[src/rtl/store_buffer.sv]
// store_buffer
//   Small write buffer between the MEM stage and data memory. Stores with at
//   least one byte lane enabled are queued in a DEPTH-entry FIFO and drained
//   to memory one at a time through a request/acknowledge handshake. Stores
//   with no lanes enabled are discarded. A concurrent load address is compared
//   against every pending word so the pipeline can stall on a RAW hazard.
//
// Ports
//   Clk, Rst_n          clock (rising edge), asynchronous active-low reset
//   StoreValid          store request from the MEM stage
//   StoreAddr           store byte address (bits [31:2] kept)
//   FixedData           lane-aligned store data
//   MemoryByteSel       byte lane enables; 4'b0000 means "drop this store"
//   StoreReady          buffer not full
//   LoadAddr            concurrent load address (bits [31:2] compared)
//   LoadHazard          some pending store targets LoadAddr's word
//   Empty               nothing pending or in flight
//   MemReq              write request to data memory
//   MemAddr             word address of the head entry (zero when idle)
//   MemWData            write data of the head entry (zero when idle)
//   MemByteEn           byte enables of the head entry (zero when idle)
//   MemAck              memory accepted the current request this cycle
module store_buffer #(
    parameter int unsigned DEPTH = 4
) (
    input  logic        Clk,
    input  logic        Rst_n,
    input  logic        StoreValid,
    input  logic [31:0] StoreAddr,
    input  logic [31:0] FixedData,
    input  logic [3:0]  MemoryByteSel,
    output logic        StoreReady,
    input  logic [31:0] LoadAddr,
    output logic        LoadHazard,
    output logic        Empty,
    output logic        MemReq,
    output logic [31:0] MemAddr,
    output logic [31:0] MemWData,
    output logic [3:0]  MemByteEn,
    input  logic        MemAck
);

    localparam int unsigned PW = (DEPTH > 1) ? $clog2(DEPTH) : 1;
    localparam int unsigned CW = PW + 1;

    typedef enum logic {
        IDLE,
        REQ
    } state_t;

    state_t state, next_state;

    logic [29:0]   addr_mem [DEPTH];
    logic [31:0]   data_mem [DEPTH];
    logic [3:0]    be_mem   [DEPTH];

    logic [PW-1:0] wr_ptr;
    logic [PW-1:0] rd_ptr;
    logic [CW-1:0] count;
    logic [CW-1:0] count_next;

    logic          push;
    logic          pop;

    // Address offset bits are not part of the word match.
    logic          unused_addr_bits;
    assign unused_addr_bits = ^{StoreAddr[1:0], LoadAddr[1:0]};

    assign StoreReady = (count != CW'(DEPTH));
    assign Empty      = (count == '0);
    assign MemReq     = (state == REQ);
    assign push       = StoreValid && StoreReady && (MemoryByteSel != '0);
    assign pop        = MemReq && MemAck;

    always_comb begin
        count_next = count;
        if (push && !pop) begin
            count_next = count + CW'(1);
        end else if (pop && !push) begin
            count_next = count - CW'(1);
        end
    end

    always_ff @(posedge Clk or negedge Rst_n) begin
        if (!Rst_n) begin
            count  <= '0;
            wr_ptr <= '0;
            rd_ptr <= '0;
            state  <= IDLE;
        end else begin
            count <= count_next;
            state <= next_state;
            if (push) begin
                wr_ptr <= wr_ptr + PW'(1);
            end
            if (pop) begin
                rd_ptr <= rd_ptr + PW'(1);
            end
        end
    end

    // Storage needs no reset: only entries inside [rd_ptr, rd_ptr+count) are
    // ever observed.
    always_ff @(posedge Clk) begin
        if (push) begin
            addr_mem[wr_ptr] <= StoreAddr[31:2];
            data_mem[wr_ptr] <= FixedData;
            be_mem[wr_ptr]   <= MemoryByteSel;
        end
    end

    // The FSM looks at the post-edge count so a store pushed into an empty
    // buffer is requested in the very next cycle, and back-to-back acks keep
    // the request asserted while entries remain.
    always_comb begin
        next_state = state;
        case (state)
            IDLE: begin
                if (count_next != '0) begin
                    next_state = REQ;
                end
            end
            REQ: begin
                if (pop) begin
                    next_state = (count_next != '0) ? REQ : IDLE;
                end else if (count == '0) begin
                    next_state = IDLE;
                end
            end
            default: next_state = IDLE;
        endcase
    end

    always_comb begin
        MemAddr   = '0;
        MemWData  = '0;
        MemByteEn = '0;
        if (MemReq) begin
            MemAddr   = {addr_mem[rd_ptr], 2'b00};
            MemWData  = data_mem[rd_ptr];
            MemByteEn = be_mem[rd_ptr];
        end
    end

    // An entry is live when its distance from the read pointer (mod DEPTH)
    // is below count; this includes the in-flight head.
    always_comb begin
        logic [PW-1:0] offset;
        LoadHazard = 1'b0;
        offset     = '0;
        for (int unsigned i = 0; i < DEPTH; i++) begin
            offset = PW'(i) - rd_ptr;
            if ((CW'(offset) < count) && (addr_mem[i] == LoadAddr[31:2])) begin
                LoadHazard = 1'b1;
            end
        end
    end

endmodule
[config.mk]
export PLATFORM = ihp-sg13g2
export DESIGN_NAME = store_buffer
export DESIGN_NICKNAME = d
export VERILOG_FILES = /design/src/rtl/store_buffer.sv
export SDC_FILE = /design/constraint.sdc
export NUM_CORES = 1
export LEC_CHECK = 0
export BUFFER_PORTS_ARGS = -buffer_cell sg13g2_buf_2
export CAP_MARGIN = 0
export CORE_MARGIN = 17
export CORE_UTILIZATION = 35
export CTS_BUF_LIST = sg13g2_buf_8
export CTS_CLUSTER_DIAMETER = 30
export DETAILED_ROUTE_END_ITERATION = 10
export GPL_TIMING_DRIVEN = 1
export MAX_ROUTING_LAYER = Metal4
export PLACE_DENSITY = 0.64
export SYNTH_ARGS = -nofsm -noshare
export SYNTH_HDL_FRONTEND = slang
export SYNTH_SLANG_ARGS = --single-unit
[constraint.sdc]
create_clock -name Clk -period 1.5 [get_ports Clk]
set_input_delay 0 -clock Clk [delete_from_list [all_inputs] [get_ports Clk]]
set_output_delay 0 -clock Clk [all_outputs]
set_load 0.01 [all_outputs]
Word-level counts from Yosys, hierarchy flattened
Memory sizes are Yosys's and may differ from the RTL's.
Cells that the tools add are included.
{"block": "classes", "n_mux": 15, "addsub": 8, "mul": 0, "n_shift": 0, "bitwise_logic": 1, "eq_ne": 5, "n_reduce_logical": 14, "n_lt_le_gt_ge": 4, "div": 0}
{"operator": "== test 30 bit", "n": 4}
{"operator": "2-to-1 mux 32 bit", "n": 2}
{"operator": "less-than comparator 2 x 3 -> 1 bit", "n": 4}
{"operator": "logical AND 1 bit", "n": 9}
{"operator": "2-to-1 mux 1 bit", "n": 9}
{"operator": "2-to-1 mux 3 bit", "n": 2}
{"operator": "adder 2 x 1 -> 2 bit, second input constant", "n": 2}
{"operator": "2-to-1 mux 4 bit", "n": 1}
{"operator": "nonzero test 4 bit", "n": 1}
{"operator": "subtractor 1 x 2 -> 2 bit, first input constant", "n": 2}
{"operator": "subtractor 2 bit, first input constant", "n": 2}
{"operator": "adder 3 x 1 -> 3 bit, second input constant", "n": 1}
{"operator": "zero test 3 bit", "n": 1}
{"operator": "!= test 3 bit, second input constant", "n": 1}
{"operator": "nonzero test 3 bit", "n": 1}
{"operator": "subtractor 3 x 1 -> 3 bit, second input constant", "n": 1}
{"operator": "zero test 1 bit", "n": 2}
{"operator": "one-hot mux 1 bit (2 select lines)", "n": 1}
{"operator": "NOT 1 bit", "n": 1}
{"block": "totals", "out_inout_bits": 72, "ram_bits": 264, "input_bits": 104, "reg_bits": 8, "rom_bits": 0, "latchBits": 0, "mem_count": 3, "elab_cells": 54}
{"memory": "data_mem", "depth": 4, "width": 32, "rd": 1, "rd_ports_with_merged_regs": 0, "write_ports": 1, "line_no": "54", "text": "logic [31:0] data_mem [DEPTH];"}
{"memory": "addr_mem", "depth": 4, "width": 30, "rd": 5, "rd_ports_with_merged_regs": 0, "write_ports": 1, "line_no": "53", "text": "logic [29:0] addr_mem [DEPTH];"}
{"memory": "be_mem", "depth": 4, "width": 4, "rd": 1, "rd_ports_with_merged_regs": 0, "write_ports": 1, "line_no": "55", "text": "logic [3:0] be_mem [DEPTH];"}

Logic depth before layout (Yosys ltp)
Gate-level depths: netlist (run 1).
{"block": "depth", "ltp_word": 11, "mapped_depth": 9}

Worst setup path before layout (run 1)
OpenSTA, ideal clock, no wires.
{"block": "synth_timing", "kind": "register -> register", "startpoint": "register count[1]", "endpoint": "memory addr_mem[2][0]", "t_arrival_ns": 1.012, "path_slack_ns": 0.370, "required_time_ns": 1.382, "path_stages_with_launch": 10, "period_less_slack_ns": 1.130, "n_path_buf": 5, "path_cell_list": "dfrbpq_1 > buf_8 > nor2_2 > a221oi_1 > buf_2 > nand3b_1 > buf_4 > buf_16 > buf_16 > mux2_1"}
{"block": "synth_via", "elab_chain_len": 5}
{"element": "from (decl)", "line_no": "59", "text": "logic [CW-1:0] count;"}
{"element": "from (signal assigned)", "line_no": "91", "text": "count <= count_next;"}
{"element": "!= test 3 bit", "line_no": "69", "text": "assign StoreReady = (count != CW'(DEPTH));"}
{"element": "logical AND 1 bit (2 in a row)", "line_no": "72", "text": "assign push = StoreValid && StoreReady && (MemoryByteSel != '0);"}
{"element": "2-to-1 mux 1 bit", "line_no": "105", "text": "if (push) begin"}
{"element": "2-to-1 mux 1 bit (implied by the code)", "line_no": "106", "text": "addr_mem[wr_ptr] <= StoreAddr[31:2];"}
{"element": "to (decl)", "line_no": "53"}
No other way between the ends.

==> results.md, run 1 <==
* Avg Cell Area, Syn at between 20 and 30 sq um
* Die width at 303.5 um
* Hold Path Class: in -> reg
* Max Cap Viol at 0
* Critical Path End Type: output port
* Post-Route Setup TNS at -113.3 ps
* DRT Pass-1 Iters at 4
* Hold Vio Cnt, Final at 0
* Grt total ovfl at 0
* Area fraction in compound gates after synthesis at less than 1%
* DR WL/cell at ~31 um
* Crit path kind: reg -> out
* I/O Pins at between 150 and 200
* CTS tree: done
* First-pass GRT wire length at just under 80000 um
* PnR worst setup slack at -113.3 ps
* Leak Pwr at about 2700 nW
* CTS H-tree depth at 4
* DP HPWL at ~40000 um
* Clock Latency Late Sink at 350 ps
* Most common cell in the netlist: dfrbpq_1
* Total GRT Usage at between 10% and 20%
* VDD IR max at about 13 mV
* Layout cell share with drive strength beyond 1 at 23.25%
* Failing checks: fanout limit, setup timing
* Unique masters post-synth at 30
* Longest Clk Path Bufs at 3
* Synth cell count leaders: dfrbpq_1, mux2_1, xor2_1
* Seq cells post-synth at roughly 270
* Fmax at between 0.6 and 0.7 GHz
* Die ar. at 92100 sq um
* Pwr Density at between 1000 and 1500 nW/um^2
* ANT cells at 0
* Initial Utilization at between 30% and 40%
* Area post-placement at around 28000 sq um
* Hold_ws at ~190 ps
* Slew HR at just under 90%
* Setup crit start kind: flip-flop
* ANT nets after route at 0
* Main combinational cell family by area after synthesis: multiplexers
* CTS root buffer: buf_8
* Total core area at approximately 71000 sq um
* Vias per Instance at 5.369
* Crit path DAT at 1610 ps
* Area Overhead vs Synth at 29.47%
* Fin crit period at 1613 ps
* GP Congestion at 0.6501
* Synth Instances at 962
* Mux share of post-synthesis cell area at ~29%
* Setup-failing EPs final at 1
* Vias in the first global route at 10222
* Clock-pin slew on the worst setup and hold paths at about 20 ps
* Die height at approximately 300 um
* Clk_skew at 11.31 ps
* Status: complete, but fails checks
* I/O Buffers at 169
* Core Rows at 70
* Main synth FF type: dfrbpq_1
* DR DRC count at 0
* Slew Viols, Final at 0
* Dpl ws at -0.3061 ps
* Largest net degree at the start of global routing at 17
* Register area share after synthesis at a little over half
* Number of buffers created by CTS at ~110
* Max-fanout violation count at 1
* Cell Area, Synth at 25420 sq um
* CP required at 1500 ps
* Simple-Gate Fraction of Synth Area at between 5 and 6%
* Worst slew pin tran at 290.8 ps
* # clock sinks at 272
* Largest cells by area after synthesis: dfrbpq_1, mux2_1, mux4_1
* Antenna violations before repair at 0
* TAP cells at 0
* Post-synth top area share at between 50 and 60%
* Finished Cell Area at ~33000 sq um
* Routed vias at roughly 9000
* Synth warnings at 1
* Nets at 1707
* Drt initial violations at roughly 350
* CP max FO at 3
* Cell taking the most area after synthesis: dfrbpq_1
* XOR/XNOR Fraction of Synth Area at between 7 and 8%
* Final WL at 52190 um
* Period utilization at 107.6%
* RSZ-0062 raised after global routing: yes
layer usage:
layer / global-route usage [%] / share of wire [%] / vias up / routed length [um]
Metal1: - / - / 4850 / -
Metal2: 17.84 / 53 / 4071 / 27820
Metal3: 12.25 / 45 / 62 / 23590
Metal4: 0.06911 / 1.5 / 0 / 783
Metal5: - / 0 / - / 0
placed cells by master (no fill, tap or decap), types with 27 or more instances in the layout:
cell	count
buf_2	200
dfrbpq_1	268
xor2_1	118
mux4_1	66
inv_2	27
tiehi	264
buf_1	44
inv_1	32
buf_8	125
dlygate4sd3_1	68
mux2_1	265
and2_1	67
sequential cells by signal (all words and copies together) (netlist names):
register	cells
data_mem	128
addr_mem	120
be_mem	16
count	3
rd_ptr	2
wr_ptr	2
MemReq	1
logic make-up after synthesis:
group / count (synthesis)
XOR/XNOR: 127
buffers and inverters: 72
multiplexers: 331
AND/OR/NAND/NOR: 144
flip-flops: 272
AO/OA/AOI/OAI: 14
other: 2
critical path, cell delays in order, from the launching register on:
cell and delay (ps):
dfrbpq_2 190, xor2_1 180, nor4_2 220, nand4_1 190, nor4_1 150, or4_1 220
buf_2 120
path summary, 6_finish.rpt:
path	from	to	slack, ps	cells past startpoint
min	StoreValid	count[2]	190	7
max reg2reg	count[0]	addr_mem[0][11]	140	8
min reg2reg	data_mem[0][13]	data_mem[0][13]	310	1
max	addr_mem[2][26]	LoadHazard	-110	6
min in group asynchronous	Rst_n	wr_ptr[1]	320	2
max in group asynchronous	Rst_n	count[2]	1150	2
through the flow:
| step | total power, mW | cells | util (%) |
|---|---|---|---|
| CTS | 37.56 | 1673 | 46.17 |
| global placement | 28.14 | 1424 | 39.82 |
| global route | 39.15 | 1673 | 46.27 |
| detailed placement | 28.32 | 1424 | 39.82 |
| floorplan | 24.94 | 1226 | - |
| finish | 37.37 | 1673 | 46.27 |
what timing repair did:
item                       in CTS  in global routing
gates cloned                    0                  0
setup buffers                   3                  0
hold buffers                   68                  0
setup endpoints to repair      74                196
hold endpoints to repair      275                  0
gates resized for setup        25                 16
pin swaps                      12                  2
cell type report:
type	instances	area, sq um
fillers	3992	38220
flip-flops and latches	272	13330
multi-input cells	616	10750
repair buffers	336	3620
clock buffers	122	2878
tie cells	266	1931
clock inverters	56	364.7
inverters	5	27.22
report_power, final:
part | switching, mW | internal [mW]
clock | 2.85 | 6.08
sequential | 1.73 | 14.9
combinational | 4.65 | 7.16
Note: power is estimated with default switching activity, not from simulation.
==> run 2: changes to the inputs <==
==> constraint.sdc (replaced) <==
create_clock -name Clk -period 1.5 [get_ports Clk]
set_input_delay 0 -clock Clk [delete_from_list [all_inputs] [get_ports Clk]]
set_output_delay 0 -clock Clk [all_outputs]
set_load 0.1 [all_outputs]
==> run 2 against run 1 <==
  * The run still ends with fanout limit, setup timing unresolved
  * Global-route usage grew 0.16 points
  * Register-to-register slack gained 40 ps
  * Die area is the same
  * Non-clock buffer count shrank 1
  * Wire length grew 2.4%
  * Maximum frequency grew 3.7%
  * Utilization grew 2.3 points
  * Via count grew 0.85%
  * Largest cell class unchanged
==> results.md, run 2 (synthesis results as in run 1) <==
* Drt initial violations at 338 (-2.6%)
* TAP cells at 0 (unchanged)
* Vias in the first global route at 10262 (+0.39%)
* Max Cap Viol at 0 (unchanged)
* Die ar. at 92100 sq um (unchanged)
* Hold Path Class: in -> reg
* Setup-failing EPs final at 1 (unchanged)
* Area Overhead vs Synth at 35.82%
* Setup crit start kind: flip-flop
* Routed vias at 9059 (+0.85%)
* # clock sinks at 272 (unchanged)
* Hold Startpoint: StoreValid
* DR DRC count at 0 (unchanged)
* Fmax at 0.6426 GHz (+3.7%)
* RSZ-0062 raised after global routing: yes
* Clk_skew at 7.849 ps (-3.462 ps)
* GP Congestion at 0.6553 (+0.80%)
* Dpl ws at -14.43 ps (-14.12 ps)
* Final WL at 53470 um (+2.4%)
* Max-fanout violation count at 1 (unchanged)
* FILL cells at 3895 (-2.4%)
* CP max FO at 3 (unchanged)
* Total GRT Usage at 10.39% (+0.16 points)
* ANT nets after route at 0 (unchanged)
* Reg2reg start: count[1]
* Number of buffers created by CTS at 104 (-1.9%)
* Die width at 303.5 um (unchanged)
* Largest regs: data_mem (128), addr_mem (120), be_mem (16)
* I/O Pins at 176 (unchanged)
* Hold Vio Cnt, Final at 0 (unchanged)
* Vias per Instance at 5.438 (+1.3%)
* CP required at 1500 ps (about the same)
* Clock Latency Late Sink at 350 ps (about the same)
* Period utilization at 103.7% (-3.8 points)
* Longest Clk Path Bufs at 3 (unchanged)
* Slew Viols, Final at 0 (unchanged)
* Largest Register: data_mem
* Flop-to-flop setup slack at 180 ps (+40 ps)
* Commonest cells after routing, fill and taps aside: mux2_1, tiehi, dfrbpq_1, buf_2, buf_8
* DR WL/cell at 32.10 um (+2.9%)
* I/O Buffers at 169 (unchanged)
* Fin crit period at 1556 ps (-57.12 ps)
* Critical Path End Type: output port
* CTS H-tree depth at 4 (unchanged)
* PnR worst setup slack at -56.19 ps (+57.12 ps)
* Slew HR at 89.30% (+0.90 points)
* Largest net degree at the start of global routing at 17 (unchanged)
* Antenna violations before repair at 0 (unchanged)
* CTS root buffer: buf_8
* DRT Pass-1 Iters at 4 (unchanged)
* Failing checks: fanout limit, setup timing
* Grt total ovfl at 0 (unchanged)
* Hold Crit Depth at 6 (-1)
* R2R depth at 7 (-1)
* DP HPWL at 40620 um (-0.21%)
* Hold Path End: wr_ptr[0]
* Clock-pin slew on the worst setup and hold paths at 20 ps (about the same)
* First-pass GRT wire length at 79040 um (+1.5%)
* Worst slew pin tran at 268.3 ps (-22.45 ps)
* Die height at 303.5 um (unchanged)
* Commonest non-fill, non-tap cell in the layout: mux2_1
* Nets at 1704 (-0.18%)
* Reg-to-Reg End: data_mem[3][4]
* Layout cell share with drive strength beyond 1 at 24.13% (+0.88 points)
* Crit path DAT at 1560 ps (-50 ps)
* Crit path kind: reg -> out
* Total core area at 71120 sq um (unchanged)
* Core Rows at 70 (unchanged)
* Initial Utilization at 35.73% (unchanged)
* ANT cells at 0 (unchanged)
* CTS tree: done
* Status: complete, but fails checks
* Max reg flops at 128 (unchanged)
==> run 2: cell count changes in the layout (fill, tap and decap cells not counted), sizes merged <==
cell	change
buf	-6
inv	-1
==> run 2: timing repair <==
action	CTS	global route
setup buffers	5	0
endpoints found under the hold margin	275	0
resized for setup	40	25
endpoints found under the setup margin	72	30
hold buffers	68	0
pin swaps	18	8
==> run 2: per-stage QoR <==
stage	hold WS [ps]	area [sq um]	TNS, ps	std cells	util (%)
floorplan	97.01	27330	0	1226	-
global placement	215.9	29900	0	1421	42.05
detailed placement	218.9	29900	-32.20	1421	42.05
CTS	41.56	34350	-86.30	1666	48.29
global route	56.25	34520	-154.3	1666	48.54
finish	82.23	34520	-56.19	1666	48.54
==> run 2: how the worst max path moves through the flow <==
stage	startpoint	end	slack, ps
after floorplan	count[2]	LoadHazard	20
after global placement	count[1]	data_mem[3][7]	40
after detailed placement	count[1]	data_mem[3][4]	-10
after CTS	addr_mem[1][10]	LoadHazard	-90
after global routing	addr_mem[3][11]	LoadHazard	-150
final	addr_mem[0][12]	LoadHazard	-60
==> run 2: worst max-delay path, stage by stage (launching register included) <==
cell and delay [ps]:
dfrbpq_1 220, xor2_1 160, nor4_1 190, nand4_1 170, nor4_1 180, or4_2 180
buf_16 110
==> run 2: cell type report <==
cell class                 count  area [sq um]  area share [%]
tie                          266          1931           5.592
inverter                       5         27.22         0.07884
sequential                   272         13340           38.65
multi-input combinational    616         10840           31.41
timing repair buffer         335          5258           15.23
clock buffer                 117          2760           7.994
clock inverter                55         357.4           1.035
==> run 2: layer usage <==
metal	vias to the layer above	wire (um)	global-route usage [%]
Metal5	-	0	-
Metal2	4136	28450	18.08
Metal1	4847	-	-
Metal3	76	24480	12.53
Metal4	0	541	0
Power of run 2 is left out: the tool's default activity adds up to more than one toggle a clock period on the data nets, which glitch-free logic cannot reach.
==> run 3: changes to the inputs <==
ABC_AREA = 1   (was not set)
CELL_PAD_IN_SITES_DETAIL_PLACEMENT = 0   (was not set)
CELL_PAD_IN_SITES_GLOBAL_PLACEMENT = 2   (was not set)
PLACE_DENSITY = 0.86   (was 0.64)
==> run 3 against run 2 <==
  * Sequential share of layout area is 4.5 points lower
  * The flow still finishes with violations (fanout limit, setup timing)
  * Register-to-register slack worse by 30 ps
  * Clock-buffer cell count is 9 higher
  * Via count is 55% higher
  * Critical path depth is 4 higher
  * Synthesized area is 6.3% higher
  * Synthesized cell count is 85% higher
  * First-iteration DRC count is 130% higher
  * Non-clock buffer count is 137 higher
==> results.md, run 3 <==
* Fmax at 0.6423 GHz (about the same)
* Nets at 2601 (+53%)
* CTS H-tree depth at 4 (unchanged)
* Grt total ovfl at 0 (unchanged)
* Commonest cells after routing, fill and taps aside: nand2_1, o21ai_1, tiehi, dfrbpq_1, inv_1
* Crit path DAT at 1560 ps (about the same)
* Vias in the first global route at 14404 (+40%)
* Main synth FF type: dfrbpq_1
* CP max FO at 6 (+3)
* Worst-path cell chain: nand2_1, nand2_1, nand2_2, nand2_1, nor2_1, nand2_1, nor2_1, nor2_2, nand3_1, buf_16
* Finished Cell Area at 39090 sq um (+13%)
* Largest Register: data_mem
* ANT nets after route at 0 (unchanged)
* CTS root buffer: buf_8
* Avg Cell Area, Syn at 15.22 sq um (-42%)
* Vias per Instance at 5.484 (+0.85%)
* Commonest non-fill, non-tap cell in the layout: nand2_1
* Clock Latency Late Sink at 350 ps (about the same)
* Routed vias at 14077 (+55%)
* DR WL/cell at 27.52 um (-14%)
* Largest cells by area after synthesis: dfrbpq_1, o21ai_1, nand2_1
* VDD IR max at 61.23 mV
* Layout cell share with drive strength beyond 1 at 22.24% (-1.9 points)
* Crit path kind: reg -> out
* Cell taking the most area after synthesis: dfrbpq_1
* Max reg flops at 128 (unchanged)
* ANT cells at 0 (unchanged)
* First-pass GRT wire length at 105000 um (+33%)
* Register area share after synthesis at 49.32% (-3.1 points)
* DR DRC count at 0 (unchanged)
* Initial Utilization at 35.29% (-0.44 points)
* Drt initial violations at 787 (+130%)
* Pwr Density at 1276 nW/um^2
* Fin crit period at 1557 ps (+0.6662 ps)
* Slew HR at 83.12% (-6.2 points)
* Longest Clk Path Bufs at 3 (unchanged)
* DRT Pass-1 Iters at 4 (unchanged)
* TAP cells at 0 (unchanged)
* Seq cells post-synth at 272 (unchanged)
* CP required at 1500 ps (about the same)
* Number of buffers created by CTS at 103 (-0.96%)
* Synth warnings at 1 (unchanged)
* Dpl ws at 49.21 ps (+63.64 ps)
* Slowest stage delay, CP at 270 ps (+50 ps)
* Clock-pin slew on the worst setup and hold paths at 20 ps (about the same)
* Total GRT Usage at 12.83% (+2.4 points)
* Largest regs: data_mem (128), addr_mem (120), be_mem (16)
* Critical Path End Type: output port
* Critical path's slowest cell: dfrbpq_2
* DP HPWL at 54880 um (+35%)
* Leak Pwr at between 2000 and 3000 nW
* Post-Route Setup TNS at -157.4 ps (-101.2 ps)
* Post-synth top area share at 49.32% (-3.1 points)
* Die width at 311.8 um (+2.8%)
* GP Congestion at 0.6522 (-0.47%)
* Area Overhead vs Synth at 44.66%
* Setup-failing EPs final at 8 (+7)
* Setup crit start kind: flip-flop
* Cell Area, Synth at 27020 sq um (+6.3%)
* # clock sinks at 272 (unchanged)
* Synth Instances at 1775 (+85%)
* Worst slew pin tran at 423.3 ps (+155.0 ps)
* Max-fanout violation count at 1 (unchanged)
* Status: complete, but fails checks
* Hold_ws at 272.9 ps (+190.7 ps)
* Die height at 311.8 um (+2.8%)
* Clk_skew at 13.48 ps (+5.628 ps)
* WP buf/inv at 1 (unchanged)
* Antenna violations before repair at 0 (unchanged)
* Delay-heaviest family, CP: simple AND/OR/NAND/NOR gates
* Crit-path most repeated cell: nand2_1
* Die ar. at 97240 sq um (+5.6%)
* Final WL at 70640 um (+32%)
* Unique masters post-synth at 25 (-17%)
* Hold Path Class: in -> reg
* Failing checks: fanout limit, setup timing
* Hold Vio Cnt, Final at 0 (unchanged)
* RSZ-0062 raised after global routing: yes
* Largest net degree at the start of global routing at 17 (unchanged)
* Most common cell in the netlist: nand2_1
* Max Cap Viol at 0 (unchanged)
* Period utilization at 103.8% (about the same)
* Slew Viols, Final at 0 (unchanged)
* Area post-placement at 32680 sq um (+9.3%)
* PnR worst setup slack at -56.85 ps (-0.6662 ps)
* Core Rows at 73 (+4.3%)
* Synth cell count leaders: nand2_1, o21ai_1, dfrbpq_1
* CTS tree: done
* I/O Buffers at 169 (unchanged)
* I/O Pins at 176 (unchanged)
* Total core area at 76560 sq um (+7.6%)
* Final Power at about 50 mW
## run 3: metrics by stage
stage	utilization [%]	cells
detailed placement	42.69	2284
CTS	49.73	2542
floorplan	-	2039
global placement	42.69	2284
global route	51.05	2567
finish	51.05	2567
## run 3: final timing paths
path | cells after the start | endpoint | startpoint | slack, ps
setup / recovery | 10 | LoadHazard | rd_ptr[1] | -60
hold / removal | 4 | data_mem[0][23] | FixedData[23] | 270
setup reg to reg | 9 | data_mem[0][4] | count[1] | 150
hold reg to reg | 2 | data_mem[0][26] | data_mem[0][26] | 290
max in group asynchronous | 2 | count[0] | Rst_n | 1170
min in group asynchronous | 2 | MemReq | Rst_n | 310
## run 3: area by class of cell
cell class,instances,area (sq um)
clock buffer,126,2972
fill,4411,37470
tie,266,1931
timing repair buffer,472,8693
sequential,272,13340
multi-input combinational,1195,10780
inverter,187,1049
clock inverter,49,317.5
## run 3: tightest hold or removal path: stages
cell and delay, ps:
dlygate4sd3_1 360, buf_2 70, inv_1 80, o21ai_1 70
## run 3: cells by family (layout without fill, tap and decap cells)
logic type	Yosys count	count (layout)	synth area share (%)
simple gates	622	622	17.78
compound gates	524	524	18.78
buf+inv	306	834	11.44
flops	272	272	49.32
xor+xnor	49	49	2.632
other cells	2	266	0.05372
## run 3: what timing repair did
item / in CTS / in global routing
hold endpoints to repair: 276 / 0
pin swaps: 37 / 56
gates resized for setup: 152 / 81
setup buffers: 14 / 26
hold buffers: 69 / 0
setup endpoints to repair: 67 / 98
## run 3: routing by layer
metal   vias up  global-route usage (%)  share of wire [%]  wire length, um
Metal4        0                  0.2438                3.9             2740
Metal3      360                   15.10                 44            31150
Metal2     6442                   22.56                 52            36760
Metal1     7275                       -                  -                -
Metal5        -                       -                  0                0
## run 3: power breakdown
part / internal (mW) / switching [mW]
Sequential: 14.4 / 1.80
Clock: 6.25 / 2.90
Combinational: 11.4 / 13.1
